The PDK used here is IHP SG13G2 with a modified .lib file: the timing, capacitance and power values were changed, while the .lef, .gds and wire RC files are unchanged. All results below are for the modified .lib, and differ from what the original PDK gives.

### config.mk
export PLATFORM = ihp-sg13g2
export DESIGN_NAME = preg_free_list
export DESIGN_NICKNAME = d
export VERILOG_FILES = /design/src/rtl/preg_free_list.sv
export SDC_FILE = /design/constraint.sdc
export NUM_CORES = 1
export LEC_CHECK = 0
export ABC_AREA = 1
export BUFFER_PORTS_ARGS = -buffer_cell sg13g2_buf_2
export CORE_UTILIZATION = 30
export CTS_CLUSTER_SIZE = 7
export DETAILED_ROUTE_END_ITERATION = 8
export LIB_FILES = /design/modified/sg13g2_stdcell_typ_1p20V_25C.lib
export PLACE_DENSITY = 0.54
export SYNTH_ARGS = -nofsm -noshare
export SYNTH_HDL_FRONTEND = slang
export SYNTH_SLANG_ARGS = --single-unit
### constraint.sdc
create_clock -name clk -period 2.6 [get_ports clk]
set_input_delay 0.26 -clock clk [delete_from_list [all_inputs] [get_ports clk]]
set_output_delay 0.26 -clock clk [all_outputs]
set_load 0.01 [all_outputs]
### src/rtl/preg_free_list.sv
// Physical-register free pool for a dual-issue rename stage: a circular FIFO
// of free tags with two allocation ports, two release ports and a refill sequence.
module preg_free_list #(
  parameter int NUM_PREGS = 64,
  parameter int NUM_AREGS = 32,
  parameter int DEPTH     = NUM_PREGS - NUM_AREGS,
  parameter int TAG_W     = $clog2(NUM_PREGS),
  parameter int PTR_W     = $clog2(DEPTH),
  parameter int CNT_W     = $clog2(DEPTH + 1)
) (
  input  logic             clk,
  input  logic             rst_n,
  input  logic             alloc_req_1,
  input  logic             alloc_req_2,
  output logic             alloc_gnt,
  output logic [TAG_W-1:0] alloc_tag_1,
  output logic [TAG_W-1:0] alloc_tag_2,
  input  logic             free_vld_1,
  input  logic             free_vld_2,
  input  logic [TAG_W-1:0] free_tag_1,
  input  logic [TAG_W-1:0] free_tag_2,
  output logic             ready,
  output logic             stall,
  output logic [CNT_W-1:0] free_count,
  output logic             err_overflow
);

  localparam int WIDE_W = CNT_W + 1;

  localparam logic [0:0] ST_INIT = 1'b0;
  localparam logic [0:0] ST_RUN  = 1'b1;

  logic [0:0]       r_state;
  logic [PTR_W-1:0] r_head;
  logic [PTR_W-1:0] r_tail;
  logic [CNT_W-1:0] r_count;
  logic             r_err;
  logic [TAG_W-1:0] r_mem [DEPTH];

  logic              w_init;
  logic              w_run;
  logic [1:0]        w_nreq;
  logic              w_gnt;
  logic [1:0]        w_pops;
  logic [WIDE_W-1:0] w_base;
  logic              w_rel1;
  logic              w_rel2;
  logic              w_push1;
  logic              w_push2;
  logic [WIDE_W-1:0] w_after1;
  logic [WIDE_W-1:0] w_count_wide;
  logic              w_drop;
  logic [PTR_W-1:0]  w_head2;
  logic              w_we1;
  logic              w_we2;
  logic [PTR_W-1:0]  w_waddr1;
  logic [PTR_W-1:0]  w_waddr2;
  logic [TAG_W-1:0]  w_wdata1;
  logic [TAG_W-1:0]  w_wdata2;
  logic [0:0]        w_state_next;
  logic [PTR_W-1:0]  w_head_next;
  logic [PTR_W-1:0]  w_tail_next;
  logic [CNT_W-1:0]  w_count_next;

  assign w_init = (r_state == ST_INIT);
  assign w_run  = (r_state == ST_RUN);

  // Grant decision uses only the registered count; same-cycle frees never bypass.
  assign w_nreq = {1'b0, alloc_req_1} + {1'b0, alloc_req_2};
  assign w_gnt  = w_run && (w_nreq != 2'd0) &&
                  (WIDE_W'(w_nreq) <= WIDE_W'(r_count));
  assign w_pops = w_gnt ? w_nreq : 2'd0;

  // Releases are checked against the post-pop occupancy, slot 1 before slot 2.
  assign w_base       = WIDE_W'(r_count) - WIDE_W'(w_pops);
  assign w_rel1       = free_vld_1 && (free_tag_1 != '0);
  assign w_rel2       = free_vld_2 && (free_tag_2 != '0);
  assign w_push1      = w_run && w_rel1 && (w_base < WIDE_W'(DEPTH));
  assign w_after1     = w_base + WIDE_W'(w_push1);
  assign w_push2      = w_run && w_rel2 && (w_after1 < WIDE_W'(DEPTH));
  assign w_count_wide = w_after1 + WIDE_W'(w_push2);
  assign w_drop       = (w_rel1 && !w_push1) || (w_rel2 && !w_push2);

  assign w_head2 = r_head + PTR_W'(alloc_req_1);

  // During refill port 1 writes the initial tag sequence at the tail.
  assign w_we1    = w_init || w_push1;
  assign w_we2    = w_push2;
  assign w_waddr1 = r_tail;
  assign w_waddr2 = r_tail + PTR_W'(w_push1);
  assign w_wdata1 = w_init ? (TAG_W'(NUM_AREGS) + TAG_W'(r_tail)) : free_tag_1;
  assign w_wdata2 = free_tag_2;

  assign w_state_next = (w_init && (r_tail == PTR_W'(DEPTH - 1))) ? ST_RUN : r_state;
  assign w_head_next  = r_head + PTR_W'(w_pops);
  assign w_tail_next  = w_init ? (r_tail + PTR_W'(1))
                               : (r_tail + PTR_W'(w_push1) + PTR_W'(w_push2));
  assign w_count_next = w_init ? (r_count + CNT_W'(1)) : w_count_wide[CNT_W-1:0];

  always_ff @(posedge clk or negedge rst_n) begin
    if (!rst_n) begin
      r_state <= ST_INIT;
      r_head  <= '0;
      r_tail  <= '0;
      r_count <= '0;
      r_err   <= 1'b0;
    end else begin
      r_state <= w_state_next;
      r_head  <= w_head_next;
      r_tail  <= w_tail_next;
      r_count <= w_count_next;
      r_err   <= r_err | w_drop;
    end
  end

  // Pool storage carries no reset; refill rewrites every entry.
  always_ff @(posedge clk) begin
    if (w_we1) r_mem[w_waddr1] <= w_wdata1;
    if (w_we2) r_mem[w_waddr2] <= w_wdata2;
  end

  assign alloc_gnt    = w_gnt;
  assign alloc_tag_1  = r_mem[r_head];
  assign alloc_tag_2  = r_mem[w_head2];
  assign ready        = w_run;
  assign stall        = w_run && (alloc_req_1 || alloc_req_2) && !w_gnt;
  assign free_count   = r_count;
  assign err_overflow = r_err;

endmodule

### ihp-sg13g2_excerpts/config.mk
# From ihp-sg13g2/config.mk (excerpt)
# The design's config.mk overrides what is set with ?=.
export DONT_USE_CELLS += \
sg13g2_lgcp_1 \
sg13g2_sighold \
sg13g2_slgcp_1 \
sg13g2_dfrbp_2
export CORE_MARGIN ?= 17.5
export PLACE_DENSITY ?= 0.65
export MIN_ROUTING_LAYER    ?= Metal2
export MAX_ROUTING_LAYER    ?= Metal5
### ihp-sg13g2_excerpts/tech.lef
# From ihp-sg13g2/lef/sg13g2_tech.lef (excerpt)
LAYER Metal2
  TYPE ROUTING ;
  DIRECTION VERTICAL ;
  PITCH 0.48 ;
  WIDTH 0.20 ;
END Metal2
LAYER Metal3
  TYPE ROUTING ;
  DIRECTION HORIZONTAL ;
  PITCH 0.42 ;
  WIDTH 0.20 ;
END Metal3
LAYER Metal4
  TYPE ROUTING ;
  DIRECTION VERTICAL ;
  PITCH 0.48 ;
  WIDTH 0.20 ;
END Metal4
LAYER Metal5
  TYPE ROUTING ;
  DIRECTION HORIZONTAL ;
  PITCH 0.42 ;
  WIDTH 0.20 ;
END Metal5
# From ihp-sg13g2/lef/sg13g2_stdcell.lef (excerpt)
SITE CoreSite
  CLASS CORE ;
  SIZE 0.48 BY 3.78 ;
END CoreSite
### ihp-sg13g2_excerpts/setRC.tcl
# From ihp-sg13g2/setRC.tcl (excerpt)
# kohm/um and pF/um, for estimates until the routed wires are extracted.
set_layer_rc -layer Metal2 -resistance 2.53519E-03 -capacitance 1.69121E-04
set_layer_rc -layer Metal3 -resistance 1.54329E-03 -capacitance 1.82832E-04
set_layer_rc -layer Metal4 -resistance 6.31424E-04 -capacitance 1.66454E-04
set_layer_rc -layer Metal5 -resistance 6.84051E-04 -capacitance 8.57431E-05
set_wire_rc -signal -resistance 2.07259E-03 -capacitance 1.73072E-04
set_wire_rc -clock -resistance 2.48603E-03 -capacitance 1.44812E-04
### ihp-sg13g2_excerpts/modified/cells.lib
/* modified .lib (not the original values) */
/* An excerpt, not the whole library; the values are the modified ones that the flow read. Cells:
   for some kinds of gate, the type with the most total area after synthesis (run 1). Some cells of
   the worst setup path after layout (run 1) are included. Delay tables are given for some arcs of
   that path, cut to the rows and columns near its slews and loads. Where several tables fit an
   arc's edges, the slowest sets its delay; tables that set no delay on this path are left out. The
   other tables are samples, cut to their first index points. Everything else is left out. */
/* /design/modified/sg13g2_stdcell_typ_1p20V_25C.lib (modified) */
library (sg13g2_stdcell_typ_1p20V_25C) {
  delay_model : table_lookup;
  capacitive_load_unit (1,pf);
  leakage_power_unit : "1pW";
  time_unit : "1ns";
  voltage_unit : "1V";
  nom_voltage : 1.2;
  power_lut_template (POWER_7x7ds1) {
    variable_1 : input_transition_time;
    variable_2 : total_output_net_capacitance;
  }
  lu_table_template (TIMING_DELAY_7x7ds1) {
    variable_1 : input_net_transition;
    variable_2 : total_output_net_capacitance;
  }
  power_lut_template (passive_POWER_7x1ds1) {
    variable_1 : input_transition_time;
  }
  cell (sg13g2_a21oi_1) {
    area : 9.072;
    cell_leakage_power : 48.0803;
    pin (Y) {
      direction : "output";
      function : "!((A1*A2)+B1)";
      max_capacitance : 0.3;
      timing () {
        related_pin : "A1";
        timing_sense : negative_unate;
        timing_type : combinational;
        cell_rise (TIMING_DELAY_7x7ds1) {
          index_1 ("0.0186, 0.0966, 0.174");
          index_2 ("0.001, 0.0234");
          values ( \
            "0.0375282, 0.142962", \
            "0.0581182, 0.16893", \
            "0.0693893, 0.190762" \
          );
        }
      }
      internal_power () {
        related_pin : "B1";
        rise_power (POWER_7x7ds1) {
          index_1 ("0.0186, 0.0966");
          index_2 ("0.001, 0.0234, 0.039");
          values ( \
            "0.00271188, 0.00325296, 0.00320304", \
            "0.00264, 0.00295201, 0.00301009" \
          );
        }
      }
    }
    pin (A1) {
      direction : "input";
      capacitance : 0.00298378;
      rise_capacitance : 0.00295606;
      fall_capacitance : 0.0030115;
    }
    pin (A2) {
      direction : "input";
      capacitance : 0.003019;
      rise_capacitance : 0.00306486;
      fall_capacitance : 0.00297313;
    }
    pin (B1) {
      direction : "input";
      capacitance : 0.00284951;
      rise_capacitance : 0.00291931;
      fall_capacitance : 0.00277971;
    }
  }
  cell (sg13g2_and2_1) {
    area : 9.072;
    cell_leakage_power : 60.5484;
    pin (X) {
      direction : "output";
      function : "(A*B)";
      max_capacitance : 0.3;
      timing () {
        related_pin : "A";
        timing_sense : positive_unate;
        timing_type : combinational;
        cell_fall (TIMING_DELAY_7x7ds1) {
          index_1 ("0.0966, 0.174");
          index_2 ("0.001, 0.0234");
          values ( \
            "0.0692519, 0.113382", \
            "0.0853568, 0.130721" \
          );
        }
      }
    }
    pin (A) {
      direction : "input";
      capacitance : 0.00294937;
      rise_capacitance : 0.00295147;
      fall_capacitance : 0.00294726;
    }
    pin (B) {
      direction : "input";
      capacitance : 0.0029419;
      rise_capacitance : 0.00300382;
      fall_capacitance : 0.00287998;
    }
  }
  cell (sg13g2_buf_1) {
    area : 7.2576;
    cell_leakage_power : 100.388;
    pin (X) {
      direction : "output";
      function : "A";
      max_capacitance : 0.3;
    }
    pin (A) {
      direction : "input";
      capacitance : 0.00330455;
      rise_capacitance : 0.00334739;
      fall_capacitance : 0.00326171;
    }
  }
  cell (sg13g2_buf_2) {
    area : 9.072;
    pin (X) {
      direction : "output";
      function : "A";
      max_capacitance : 0.6;
      timing () {
        related_pin : "A";
        timing_sense : positive_unate;
        timing_type : combinational;
        cell_rise (TIMING_DELAY_7x7ds1) {
          index_1 ("0.0186, 0.0966");
          index_2 ("0.001, 0.0468, 0.078");
          values ( \
            "0.0499008, 0.11232, 0.151271", \
            "0.0832225, 0.146603, 0.185512" \
          );
        }
      }
    }
    pin (A) {
      direction : "input";
      capacitance : 0.00382412;
      rise_capacitance : 0.00388798;
      fall_capacitance : 0.00376026;
    }
  }
  cell (sg13g2_dfrbpq_1) {
    area : 48.9888;
    cell_leakage_power : 311.415;
    pin (Q) {
      direction : "output";
      function : "IQ";
      max_capacitance : 0.3;
      timing () {
        related_pin : "CLK";
        timing_sense : non_unate;
        timing_type : rising_edge;
        cell_rise (TIMING_DELAY_7x7ds1) {
          index_1 ("0.0186, 0.0966, 0.174");
          index_2 ("0.001, 0.0234");
          values ( \
            "0.173506, 0.245927", \
            "0.21521, 0.288269", \
            "0.243703, 0.316628" \
          );
        }
      }
    }
    pin (CLK) {
      direction : "input";
      capacitance : 0.00315744;
      rise_capacitance : 0.00338506;
      fall_capacitance : 0.00289187;
      internal_power () {
        rise_power (passive_POWER_7x1ds1) {
          index_1 ("0.0186, 0.0966");
          values ( \
            "0.00872697, 0.0084218" \
          );
        }
      }
    }
    pin (D) {
      direction : "input";
      capacitance : 0.00161837;
      rise_capacitance : 0.00160686;
      fall_capacitance : 0.00162988;
    }
    pin (RESET_B) {
      direction : "input";
      capacitance : 0.00579879;
      rise_capacitance : 0.00581011;
      fall_capacitance : 0.00578935;
    }
    ff (IQ,IQN) {
      clear : "RESET_B'";
      clocked_on : "CLK";
      next_state : "D";
    }
  }
  cell (sg13g2_inv_1) {
    area : 5.4432;
    cell_leakage_power : 28.3514;
    pin (Y) {
      direction : "output";
      function : "!(A)";
      max_capacitance : 0.3;
      timing () {
        related_pin : "A";
        timing_sense : negative_unate;
        timing_type : combinational;
        cell_fall (TIMING_DELAY_7x7ds1) {
          index_1 ("0.0186, 0.0966");
          index_2 ("0.0234, 0.039");
          values ( \
            "0.0541111, 0.079956", \
            "0.0883875, 0.116612" \
          );
        }
      }
    }
    pin (A) {
      direction : "input";
      capacitance : 0.00329757;
      rise_capacitance : 0.00335708;
      fall_capacitance : 0.00323807;
    }
  }
  cell (sg13g2_nand2_1) {
    area : 7.2576;
    cell_leakage_power : 47.9349;
    pin (Y) {
      direction : "output";
      function : "!(A*B)";
      max_capacitance : 0.3;
    }
    pin (A) {
      direction : "input";
      capacitance : 0.00354969;
      rise_capacitance : 0.003601;
      fall_capacitance : 0.00349839;
    }
    pin (B) {
      direction : "input";
      capacitance : 0.00366309;
      rise_capacitance : 0.00380812;
      fall_capacitance : 0.00351805;
    }
  }
  cell (sg13g2_nand3_1) {
    area : 9.072;
    pin (Y) {
      direction : "output";
      function : "!(A*B*C)";
      max_capacitance : 0.3;
      timing () {
        related_pin : "B";
        timing_sense : negative_unate;
        timing_type : combinational;
        cell_fall (TIMING_DELAY_7x7ds1) {
          index_1 ("0.0186, 0.0966");
          index_2 ("0.001, 0.0234, 0.039");
          values ( \
            "0.0517154, 0.182984, 0.273195", \
            "0.0769219, 0.216373, 0.307039" \
          );
        }
      }
    }
    pin (A) {
      direction : "input";
      capacitance : 0.00354212;
      rise_capacitance : 0.00358636;
      fall_capacitance : 0.00349787;
    }
    pin (B) {
      direction : "input";
      capacitance : 0.00370167;
      rise_capacitance : 0.00383134;
      fall_capacitance : 0.00357201;
    }
    pin (C) {
      direction : "input";
      capacitance : 0.00366438;
      rise_capacitance : 0.00381331;
      fall_capacitance : 0.00351545;
    }
  }
  cell (sg13g2_nor2_1) {
    area : 7.2576;
    cell_leakage_power : 39.8033;
    pin (Y) {
      direction : "output";
      function : "!(A+B)";
      max_capacitance : 0.3;
    }
    pin (A) {
      direction : "input";
      capacitance : 0.00431777;
      rise_capacitance : 0.0042773;
      fall_capacitance : 0.00435824;
    }
    pin (B) {
      direction : "input";
      capacitance : 0.00414507;
      rise_capacitance : 0.00424973;
      fall_capacitance : 0.00404038;
    }
  }
  cell (sg13g2_nor2_2) {
    area : 10.8864;
    pin (Y) {
      direction : "output";
      function : "!(A+B)";
      max_capacitance : 0.3;
      timing () {
        related_pin : "A";
        timing_sense : negative_unate;
        timing_type : combinational;
        cell_fall (TIMING_DELAY_7x7ds1) {
          index_1 ("0.0186, 0.0966");
          index_2 ("0.001, 0.0234, 0.039");
          values ( \
            "0.0255364, 0.0548823, 0.0738621", \
            "0.0528011, 0.0993233, 0.122785" \
          );
        }
      }
    }
    pin (A) {
      direction : "input";
      capacitance : 0.00824071;
      rise_capacitance : 0.00817579;
      fall_capacitance : 0.00830564;
    }
    pin (B) {
      direction : "input";
      capacitance : 0.00795813;
      rise_capacitance : 0.00816659;
      fall_capacitance : 0.00774966;
    }
  }
  cell (sg13g2_o21ai_1) {
    area : 9.072;
    cell_leakage_power : 74.7176;
    pin (Y) {
      direction : "output";
      function : "!((A1+A2)*B1)";
      max_capacitance : 0.3;
      timing () {
        related_pin : "B1";
        timing_sense : negative_unate;
        timing_type : combinational;
        when : "(!A1 * A2)";
        cell_rise (TIMING_DELAY_7x7ds1) {
          index_1 ("0.0186, 0.0966");
          index_2 ("0.001, 0.0234, 0.039");
          values ( \
            "0.0165131, 0.0654337, 0.0983751", \
            "0.031495, 0.0927713, 0.126429" \
          );
        }
      }
      internal_power () {
        related_pin : "B1";
        rise_power (POWER_7x7ds1) {
          index_1 ("0.0186, 0.0966, 0.174");
          index_2 ("0.001, 0.0234, 0.039");
          values ( \
            "0.00134639, 0.00175468, 0.00174862", \
            "0.00122446, 0.00156704, 0.00159802", \
            "0.00134234, 0.00145203, 0.00156044" \
          );
        }
      }
    }
    pin (A1) {
      direction : "input";
      capacitance : 0.00458531;
      rise_capacitance : 0.00471128;
      fall_capacitance : 0.00445933;
    }
    pin (A2) {
      direction : "input";
      capacitance : 0.00454322;
      rise_capacitance : 0.00479745;
      fall_capacitance : 0.00428898;
    }
    pin (B1) {
      direction : "input";
      capacitance : 0.0043651;
      rise_capacitance : 0.00448748;
      fall_capacitance : 0.00424271;
    }
  }
  cell (sg13g2_tiehi) {
    area : 7.2576;
    cell_leakage_power : 36.5816;
    pin (L_HI) {
      direction : "output";
      function : "1";
    }
  }
  cell (sg13g2_xnor2_1) {
    area : 14.5152;
    cell_leakage_power : 105.174;
    pin (Y) {
      direction : "output";
      function : "!(A^B)";
      max_capacitance : 0.3;
      timing () {
        related_pin : "A";
        timing_sense : non_unate;
        timing_type : combinational;
        cell_rise (TIMING_DELAY_7x7ds1) {
          index_1 ("0.0186, 0.0966, 0.174");
          index_2 ("0.001, 0.0234");
          values ( \
            "0.0429729, 0.147268", \
            "0.0647309, 0.172681", \
            "0.0782473, 0.19463" \
          );
        }
      }
    }
    pin (A) {
      direction : "input";
      capacitance : 0.00770185;
      rise_capacitance : 0.00774732;
      fall_capacitance : 0.00765638;
    }
    pin (B) {
      direction : "input";
      capacitance : 0.00697098;
      rise_capacitance : 0.00700017;
      fall_capacitance : 0.0069418;
    }
  }
}
Results with the modified .lib:
# Word-level counts from Yosys, hierarchy flattened
# Memory sizes are Yosys's and may differ from the RTL's.
# Cells that the tools add are included.
[op_classes] add_sub_neg=11 magnitude_cmp=3 n_eq_ne=1 mux=8 bitwise_logic=2 n_reduce_logical=22
[ops] operator="adder 5 x 1 -> 5 bit" n=3
[ops] operator="< comparator 7 x 6 -> 1 bit (second input constant)" n=2
[ops] operator="logical AND 1 bit" n=13
[ops] operator="2-to-1 mux 6 bit" n=2
[ops] operator="nonzero test 6 bit" n=2
[ops] operator="adder 7 x 1 -> 7 bit" n=1
[ops] operator="subtractor 6 x 2 -> 7 bit" n=1
[ops] operator="adder 6 x 1 -> 6 bit" n=1
[ops] operator="adder 6 x 1 -> 6 bit (second input constant)" n=1
[ops] operator="adder 6 x 5 -> 6 bit (first input constant)" n=1
[ops] operator="<= comparator 2 x 6 -> 1 bit" n=1
[ops] operator="adder 5 x 1 -> 5 bit (second input constant)" n=1
[ops] operator="adder 5 x 2 -> 5 bit" n=1
[ops] operator="equality test 5 bit (second input constant)" n=1
[ops] operator="2-to-1 mux 5 bit" n=1
[ops] operator="2-to-1 mux 1 bit" n=4
[ops] operator="logical NOT 1 bit" n=3
[ops] operator="logical OR 1 bit" n=3
[ops] operator="adder 1 x 1 -> 2 bit" n=1
[ops] operator="2-to-1 mux 2 bit" n=1
[ops] operator="nonzero test 2 bit" n=1
[ops] operator="NOT 1 bit" n=1
[ops] operator="OR 1 bit" n=1
[totals] register_bits=18 ramBits=192 out_inout_bits=22 memories=1
[mem_list] memory="r_mem" depth=32 word_bits=6 read_ports=2 rd_clocked_by_memory_dff=0 wr=2 line="38" text="logic [TAG_W-1:0] r_mem [DEPTH];"

# Logic depth before layout (Yosys ltp)
# Gate-level depths: netlist (run 1).
[depth] ltp_word=15 mapped_depth=21

# Worst setup path after synthesis (run 1)
# Ideal clock, no wire load.
[synth_path] path_type="input-to-reg" start="input alloc_req_1" end="memory r_mem[0][0] (netlist name)" setup_ns=0.134 arrival_ns=1.794 required_time_ns=2.466 setup_slack_ns=0.672 stages=20 n_path_buf=7 path_cell_list="buf_16 o21ai_1 nand2_2 a21oi_2 and2_2 buf_8 xnor2_1 nand4_1 buf_4 nor3_2 a21oi_2 buf_8 inv_2 nor2_2 nand2_2 buf_8 buf_16 o21ai_1 buf_4 o21ai_1"
[synth_rtl] item="from (decl)" line="13" text="input logic alloc_req_1,"
[synth_rtl] item="to (decl)" line="38"

# Worst setup path in the final report (run 1)
[layout_path] start="register r_head[1]" end="output alloc_tag_2[5]"
[layout_between] elab_chain_len=2
[layout_rtl] item="from (decl)" line="34" text="logic [PTR_W-1:0] r_head;"
[layout_rtl] item="from (signal assigned)" line="109" text="r_head <= w_head_next;"
[layout_rtl] item="adder 5 x 1 -> 5 bit" line="84" text="assign w_head2 = r_head + PTR_W'(alloc_req_1);"
[layout_rtl] item="memory (32 x 6 bit)"
[layout_rtl] item="to (decl)" line="17" text="output logic [TAG_W-1:0] alloc_tag_2,"
# No other way between the ends.

# Cells and area after synthesis (run 1), for the excerpt's cell types
[synth_cells_by_type] cell="dfrbpq_1" n=210 area_um2=10287.6
[synth_cells_by_type] cell="o21ai_1" n=473 area_um2=4291.1
[synth_cells_by_type] cell="a21oi_1" n=249 area_um2=2258.9
[synth_cells_by_type] cell="inv_1" n=247 area_um2=1344.5
[synth_cells_by_type] cell="nor2_1" n=150 area_um2=1088.6
[synth_cells_by_type] cell="buf_1" n=118 area_um2=856.4
[synth_cells_by_type] cell="nand2_1" n=101 area_um2=733.0
[synth_cells_by_type] cell="nor2_2" n=49 area_um2=533.4
[synth_cells_by_type] cell="xnor2_1" n=24 area_um2=348.4
[synth_cells_by_type] cell="nand3_1" n=33 area_um2=299.4
[synth_cells_by_type] cell="and2_1" n=17 area_um2=154.2
[synth_cells_by_type] cell="buf_2" n=12 area_um2=108.9
[synth_cells_by_type] cell="tiehi" n=1 area_um2=7.3
[synth_cells_by_type] cell="types not in the excerpt (19)" n=317 area_um2=3874.7
[synth_cells_by_type] cell="total" n=2001 area_um2=26186.4

# Worst setup path after layout (run 1), arc by arc
# With extracted wires. A load is pins plus wire; the timer also models wire resistance, so a delay can differ from the table's value at that load.
[layout_launch] path_type="reg-to-output" launch_clk_at_ns=0.2541
[layout_path_arcs] cell="dfrbpq_1" pins="CLK -> Q" edge_in_out="rise -> rise" wire_delay_in_ns=0.0000 input_transition_ns=0.0211 fanout=2 load_cap_pF=0.0079 cell_delay_ns=0.1971 out_arrival_ns=0.4513
[layout_path_arcs] cell="inv_1" pins="A -> Y" edge_in_out="rise -> fall" wire_delay_in_ns=0.0000 input_transition_ns=0.0468 fanout=5 load_cap_pF=0.0358 cell_delay_ns=0.0873 out_arrival_ns=0.5386
[layout_path_arcs] cell="nor3_1" pins="C -> Y" edge_in_out="fall -> rise" wire_delay_in_ns=0.0004 input_transition_ns=0.0870 fanout=1 load_cap_pF=0.0136 cell_delay_ns=0.2068 out_arrival_ns=0.7458
[layout_path_arcs] cell="buf_1" pins="A -> X" edge_in_out="rise -> rise" wire_delay_in_ns=0.0002 input_transition_ns=0.2201 fanout=4 load_cap_pF=0.0262 cell_delay_ns=0.1670 out_arrival_ns=0.9131
[layout_path_arcs] cell="and2_1" pins="A -> X" edge_in_out="rise -> rise" wire_delay_in_ns=0.0005 input_transition_ns=0.1012 fanout=2 load_cap_pF=0.0168 cell_delay_ns=0.1147 out_arrival_ns=1.0284
[layout_path_arcs] cell="nor2_2" pins="A -> Y" edge_in_out="rise -> fall" wire_delay_in_ns=0.0001 input_transition_ns=0.0629 fanout=3 load_cap_pF=0.0179 cell_delay_ns=0.0704 out_arrival_ns=1.0988
[layout_path_arcs] cell="inv_2" pins="A -> Y" edge_in_out="fall -> rise" wire_delay_in_ns=0.0002 input_transition_ns=0.0593 fanout=3 load_cap_pF=0.0331 cell_delay_ns=0.0614 out_arrival_ns=1.1605
[layout_path_arcs] cell="buf_2" pins="A -> X" edge_in_out="rise -> rise" wire_delay_in_ns=0.0002 input_transition_ns=0.0599 fanout=7 load_cap_pF=0.0447 cell_delay_ns=0.1268 out_arrival_ns=1.2874
[layout_path_arcs] cell="buf_1" pins="A -> X" edge_in_out="rise -> rise" wire_delay_in_ns=0.0012 input_transition_ns=0.0890 fanout=8 load_cap_pF=0.0475 cell_delay_ns=0.1894 out_arrival_ns=1.4780
[layout_path_arcs] cell="a21oi_1" pins="A1 -> Y" edge_in_out="rise -> fall" wire_delay_in_ns=0.0007 input_transition_ns=0.1764 fanout=1 load_cap_pF=0.0054 cell_delay_ns=0.0899 out_arrival_ns=1.5686
[layout_path_arcs] cell="o21ai_1" pins="B1 -> Y" edge_in_out="fall -> rise" wire_delay_in_ns=0.0000 input_transition_ns=0.0610 fanout=1 load_cap_pF=0.0100 cell_delay_ns=0.0470 out_arrival_ns=1.6156
[layout_path_arcs] cell="nand3_1" pins="B -> Y" edge_in_out="rise -> fall" wire_delay_in_ns=0.0001 input_transition_ns=0.0888 fanout=1 load_cap_pF=0.0114 cell_delay_ns=0.1384 out_arrival_ns=1.7542
[layout_path_arcs] cell="and2_1" pins="A -> X" edge_in_out="fall -> fall" wire_delay_in_ns=0.0002 input_transition_ns=0.1242 fanout=1 load_cap_pF=0.0074 cell_delay_ns=0.0877 out_arrival_ns=1.8422
[layout_path_arcs] cell="a21oi_1" pins="A1 -> Y" edge_in_out="fall -> rise" wire_delay_in_ns=0.0001 input_transition_ns=0.0271 fanout=1 load_cap_pF=0.0211 cell_delay_ns=0.1348 out_arrival_ns=1.9770
[layout_path_arcs] cell="a22oi_1" pins="B2 -> Y" edge_in_out="rise -> fall" wire_delay_in_ns=0.0006 input_transition_ns=0.1652 fanout=1 load_cap_pF=0.0077 cell_delay_ns=0.0892 out_arrival_ns=2.0668
[layout_path_arcs] cell="buf_2" pins="A -> X" edge_in_out="fall -> fall" wire_delay_in_ns=0.0001 input_transition_ns=0.0752 fanout=1 load_cap_pF=0.0155 cell_delay_ns=0.0952 out_arrival_ns=2.1622
[layout_capture] arrival_ns=2.1625 required_time_ns=2.3400 setup_slack_ns=0.1775

Results with the modified .lib:
==> results.cfg, run 1 <==
[setup_path]
end_kind = output port
max_stage_delay_ps = 210
arrival_ps = 2160
r2r_slack_ps = 310
path_cells = inv_1 -> nor3_1 -> buf_1 -> and2_1 -> nor2_2 -> inv_2 -> buf_2 -> buf_1 -> a21oi_1 -> o21ai_1 -> nand3_1 -> and2_1 -> a21oi_1 -> a22oi_1 -> buf_2
cp-start-kind = register
critPathMaxFanout = 8
r2r_start = free_count[3]
path_class = reg -> out
startpoint = r_head[1]
worstPathRequired_ps = 2340
slowest_stage = nor3_1

[timing]
worstMarginPinSlew_ps = 669.0
fanout_violations = 0
final.setup.tns_ps = 0
setup_slack_ps = 177.5
grt_setup_unrepaired = false
layout_worst_path_cycle_share_pct = 93.17
whs_ps = 217.8
finClkSkew_ps = 7.782
slew_headroom_pct = 73.32
setup_violations = 0
min_period_ps = 2423
slew_viol_final = 0
hold_viol_final = 0
max_freq_ghz = 0.4128

[global_routing]
grt_busiest_layer = Metal2
grt_pass1_wl_um = 112700
metal4_usage_pct = 0.2559
grt_pass1_vias = 14570
grt_use_metal3_pct = 16.28
grt_usage_pct = 9.269
gr-usage-metal2_pct = 20.77
antenna_found_initial = 0
grt_overflow_total = 0
grt_max_degree = 9

[power]
vdd_drop_max_mv = 13.88
p_leak_nw = 2285
powerDensity_nw_per_um2 = 604.3

[synth]
syn_area_per_cell_um2 = 13.09
synth_cell_types = 32
synth_top_area_share_pct = 39.29
netlist_top_cells_area = dfrbpq_1, o21ai_1, a21oi_1
syn-cell-area_um2 = 26190
ys_seq_area_share_pct = 39.29
synthFlopType = dfrbpq_1
ys_warn_count = 1
synth_seq_cells = 210
synthCells = 2001
synth_largest_area_cell = dfrbpq_1

[clocking]
cts_tree = done
cts_made_buffers = 39
cts_setup_buffers = 0
postCtsHoldBufs = 0
clk_latency_ps = 260
htreeDepth = 3
clockBufferDepth = 3
cts_sinks = 210
clk_pin_slew_ps = 20
clock-root-buffer = buf_16

[floorplanning]
initial_core_util_pct = 30.48
n_tap_cell = 0
die_area_um2 = 109200
core_um2 = 85920
row_count = 77
die_h_um = 330.5
ios = 40
die_w_um = 330.5

[layout]
drive_gt1_share_pct = 11.06
diodes = 0
area_growth_pct = 12.77
num-nets-final = 2315
final_cell_mix = o21ai_1, a21oi_1, inv_1, dfrbpq_1, tiehi
final_common_cell = o21ai_1

[placed_design]
dpl.hpwl_um = 61650
dp_slack_ps = 257.5
placement.io_buffers = 39
gp_congestion = 0.5194

[detailed_routing]
drc = 0
wl_per_cell_um = 34.35
viasPerCell = 6.569
drt_iter0_markers = 1145
drt_wl_total_um = 78910
drt_pass1_iterations = 5
vias = 15090
detail-route-antenna-nets = 0

[outcome]
run_status = finished, final reports clean

[min_path]
hold_class = in -> async

[job]
cap_viol_max_count = 0
[worst paths after layout]
| kind | to | depth (start not counted) |
|---|---|---|
| hold reg to reg | r_mem[3][5] | 2 |
| setup reg to reg | r_mem[20][4] | 12 |
| hold / removal | r_head[0] | 1 |
| setup / recovery | alloc_tag_2[5] | 15 |
| max in group asynchronous | r_tail[0] | 2 |
| min in group clk | r_mem[9][1] | 3 |
[through the flow]
stage	instance area, µm²	instances	utilization (%)	total power, mW
floorplan	27580	2192	-	11.17
finish	29530	2297	34.37	17.85
CTS	29520	2297	34.35	17.68
global route	29530	2297	34.37	18.83
global placement	27660	2256	32.19	13.99
detailed placement	27660	2256	32.19	14.03
[cells in the mapped netlist, types with 12 or more instances]
cell and instances:
a21oi_2 27, nand2_2 20, buf_2 12, nand4_1 15
nand2_1 101, inv_2 33, buf_1 118, buf_4 26
and2_1 17, a21o_1 17, a22oi_1 119, o21ai_1 473
nor2_2 49, nand2b_2 16, xnor2_1 24, dfrbpq_1 210
nor2_1 150, inv_1 247, buf_8 13, nand3_1 33
nor3_1 15, a21oi_1 249
[layer usage]
layer | routed length (µm) | part of all wire [%] | vias to the layer above
Metal5 | 284 | 0.36 | -
Metal4 | 4934 | 6.3 | 19
Metal1 | - | - | 7316
Metal3 | 38190 | 48 | 680
Metal2 | 35500 | 45 | 7074
[flip-flops by register name (all words and copies together) (netlist names)]
register / flops
r_mem: 192
free_count: 6
r_head: 5
r_tail: 5
err_overflow: 1
ready: 1
[critical path: cells and delay by family, from the launching register on]
kind / cells / cell delay (ps)
and+or+nand+nor: 5 / 620
buffers and inverters: 6 / 740
DFF: 1 / 200
AOI/OAI and AO/OA: 4 / 360
[power breakdown]
group,internal (mW),switching [mW]
registers,5.09,0.756
clock network,2.25,1.36
logic,2.45,5.93
[repair_timing]
item | 4_1_cts | 5_1_grt
gates resized for setup | 1 | 9
setup endpoints to repair | 2 | 12
endpoints found under the hold margin | 0 | 0
[cells by family (layout without fill, tap and decap cells)]
kind of cell | count (synthesis) | after routing | share of synthesized area, %
other | 1 | 192 | 0.02772
buffers and inverters | 452 | 557 | 12.87
DFF | 210 | 210 | 39.29
AOI/OAI and AO/OA | 886 | 886 | 32.32
xor gates and xnor gates | 26 | 26 | 1.441
and+or+nand+nor | 426 | 426 | 14.06
[layout make-up]
class / instances / area [µm²]
clock buffer: 41 / 1860
fill: 5817 / 56390
inverter: 280 / 1584
multi-input combinational: 1338 / 12530
sequential: 210 / 10290
tie: 192 / 1393
timing repair buffer: 236 / 1880
(Power assumes the default switching activity.)
==> run 2: changes to the inputs <==
--- a/config.mk
+++ b/config.mk
@@ -7,6 +7,7 @@
 export LEC_CHECK = 0
 export ABC_AREA = 1
 export BUFFER_PORTS_ARGS = -buffer_cell sg13g2_buf_2
+export CORE_ASPECT_RATIO = 0.5
 export CORE_UTILIZATION = 30
 export CTS_CLUSTER_SIZE = 7
 export DETAILED_ROUTE_END_ITERATION = 8
Results with the modified .lib:
==> run 2 against run 1 <==
  * Register-to-register slack got worse by 200 ps
  * Clock power about the same
  * Setup slack got worse by 66 ps
  * Total power about the same
  * Hold slack got worse by 3.1 ps
  * Sequential share of layout area about the same
  * Design area increased by 0.14%
  * Largest cell class unchanged
==> results.cfg, run 2 (synthesis gave the netlist of run 1 again) <==
[layout]
area_growth_pct = 12.92
final_cell_mix = o21ai_1, a21oi_1, inv_1, dfrbpq_1, tiehi
final_cells = 2294
num-fill-cells = 5711
regMostFlops = r_mem
diodes = 0
fin_util_pct = 34.70
largest_reg_flops = 192
final_common_cell = o21ai_1
drive_gt1_share_pct = 11.25
num-nets-final = 2312

[timing]
final.setup.tns_ps = 0
finClkSkew_ps = 6.356
layout_worst_path_cycle_share_pct = 95.70
hold_viol_final = 0
grt_setup_unrepaired = true
fanout_violations = 0
setup_slack_ps = 111.7
setup_violations = 0
max_freq_ghz = 0.4019
min_period_ps = 2488
worstMarginPinSlew_ps = 702.5
slew_headroom_pct = 71.98
slew_viol_final = 0

[setup_path]
r2r_slack_ps = 110
cp-start-kind = register
worstPathRequired_ps = 2720
critPathCapture = r_mem[10][5]
arrival_ps = 2610
path_class = reg -> reg
r2r_end = r_mem[10][5]
reg2regPathDepth = 14
critPathMaxFanout = 8
r2r_start = free_count[0]
startpoint = free_count[0]
end_kind = register

[job]
cap_viol_max_count = 0

[global_routing]
grt_usage_pct = 9.013
grt_max_degree = 9
grt_pass1_vias = 14340
antenna_found_initial = 0
grt_overflow_total = 0
grt_pass1_wl_um = 111200

[detailed_routing]
drt_iter0_markers = 1279
detail-route-antenna-nets = 0
viasPerCell = 6.496
metal2_length_um = 34250
wl_metal4_um = 4609
wl_per_cell_um = 33.70
drt_pass1_iterations = 5
drt_wl_total_um = 77300
route.metal3.wl_um = 38230
drc = 0
vias = 14900

[clocking]
clockBufferDepth = 3
cts_tree = done
postCtsHoldBufs = 0
clk_pin_slew_ps = 20
cts_sinks = 210
cts_made_buffers = 39
clock-root-buffer = buf_16
clk_latency_ps = 260
htreeDepth = 3

[floorplanning]
die_area_um2 = 110500
core_um2 = 85240
die_h_um = 243.9
n_tap_cell = 0
row_count = 54
die_w_um = 452.9
ios = 40
initial_core_util_pct = 30.73

[placed_design]
gp_congestion = 0.5214
dpl.hpwl_um = 60940
dpl.cell_count = 2252
placement.io_buffers = 39
dp_slack_ps = 116.5

[power]
power.total_mw = 17.85
vdd_drop_max_mv = 29.84
powerDensity_nw_per_um2 = 603.4
p_leak_nw = 2266

[min_path]
hold_class = in -> reg

[outcome]
run_status = finished, final reports clean
==> run 2: changes by cell type in the layout (fill, tap and decap cells not counted) <==
cell,before,now
nor3_1,15,13
nand2_1,101,100
nor2_2,50,51
buf_4,2,4
buf_8,3,5
nor3_2,3,5
nand2_2,20,21
buf_2,57,53
nor2_1,149,148
buf_1,174,171
==> run 2: worst min path at each step <==
stage | startpoint | cells past startpoint | endpoint
2_1_floorplan | r_mem[4][4] | 2 | r_mem[4][4]
3_3_place_gp | r_mem[22][4] | 2 | r_mem[22][4]
3_5_place_dp | err_overflow | 2 | err_overflow
4_1_cts | free_vld_1 | 5 | err_overflow
5_1_grt | free_tag_2[2] | 3 | r_mem[9][2]
6_report | free_vld_1 | 5 | err_overflow
==> run 2: metrics by stage <==
step	hold slack, ps	cell area, µm²
after floorplan	281.3	27580
after global placement	300.1	27660
after detailed placement	298.2	27660
after CTS	164.3	29520
after global routing	178.2	29570
final	214.7	29570
==> run 2: cell type report <==
| cell class | instances | area [µm²] | area share [%] |
|---|---|---|---|
| sequential | 210 | 10290 | 34.79 |
| multi-input combinational | 1338 | 12550 | 42.44 |
| tie | 192 | 1393 | 4.712 |
| clock buffer | 41 | 1860 | 6.288 |
| timing repair buffer | 233 | 1898 | 6.417 |
| inverter | 280 | 1584 | 5.356 |
==> run 2: routing by layer <==
metal | GRT usage, % | up-vias | part of all wire, %
Metal1 | - | 7310 | -
Metal2 | 19.69 | 6978 | 44
Metal5 | 0.01232 | - | 0.27
Metal3 | 16.16 | 582 | 49
Metal4 | 0.5059 | 31 | 6.0
==> run 2: timing repair <==
action                     in CTS  in global routing
setup buffers                   0                  1
setup endpoints to repair       1                 61
pin swaps                       0                  2
resized for setup               1                  9
==> run 2: worst max-delay path, cell delays in order, from the launching register on <==
cell and delay [ps]:
dfrbpq_1 240, inv_2 70, o21ai_1 40, nand2_2 60, a21oi_2 110, nand4_1 150
a21oi_2 120, nand2_1 290, inv_2 90, nor2_2 100, nor3_2 90, buf_1 320
nand2_1 380, o21ai_1 220, o21ai_1 70
==> run 2: power breakdown <==
part / internal, mW / switching, mW
registers: 5.09 / 0.715
clock network: 2.25 / 1.35
logic: 2.49 / 5.94
total: 9.84 / 8.01
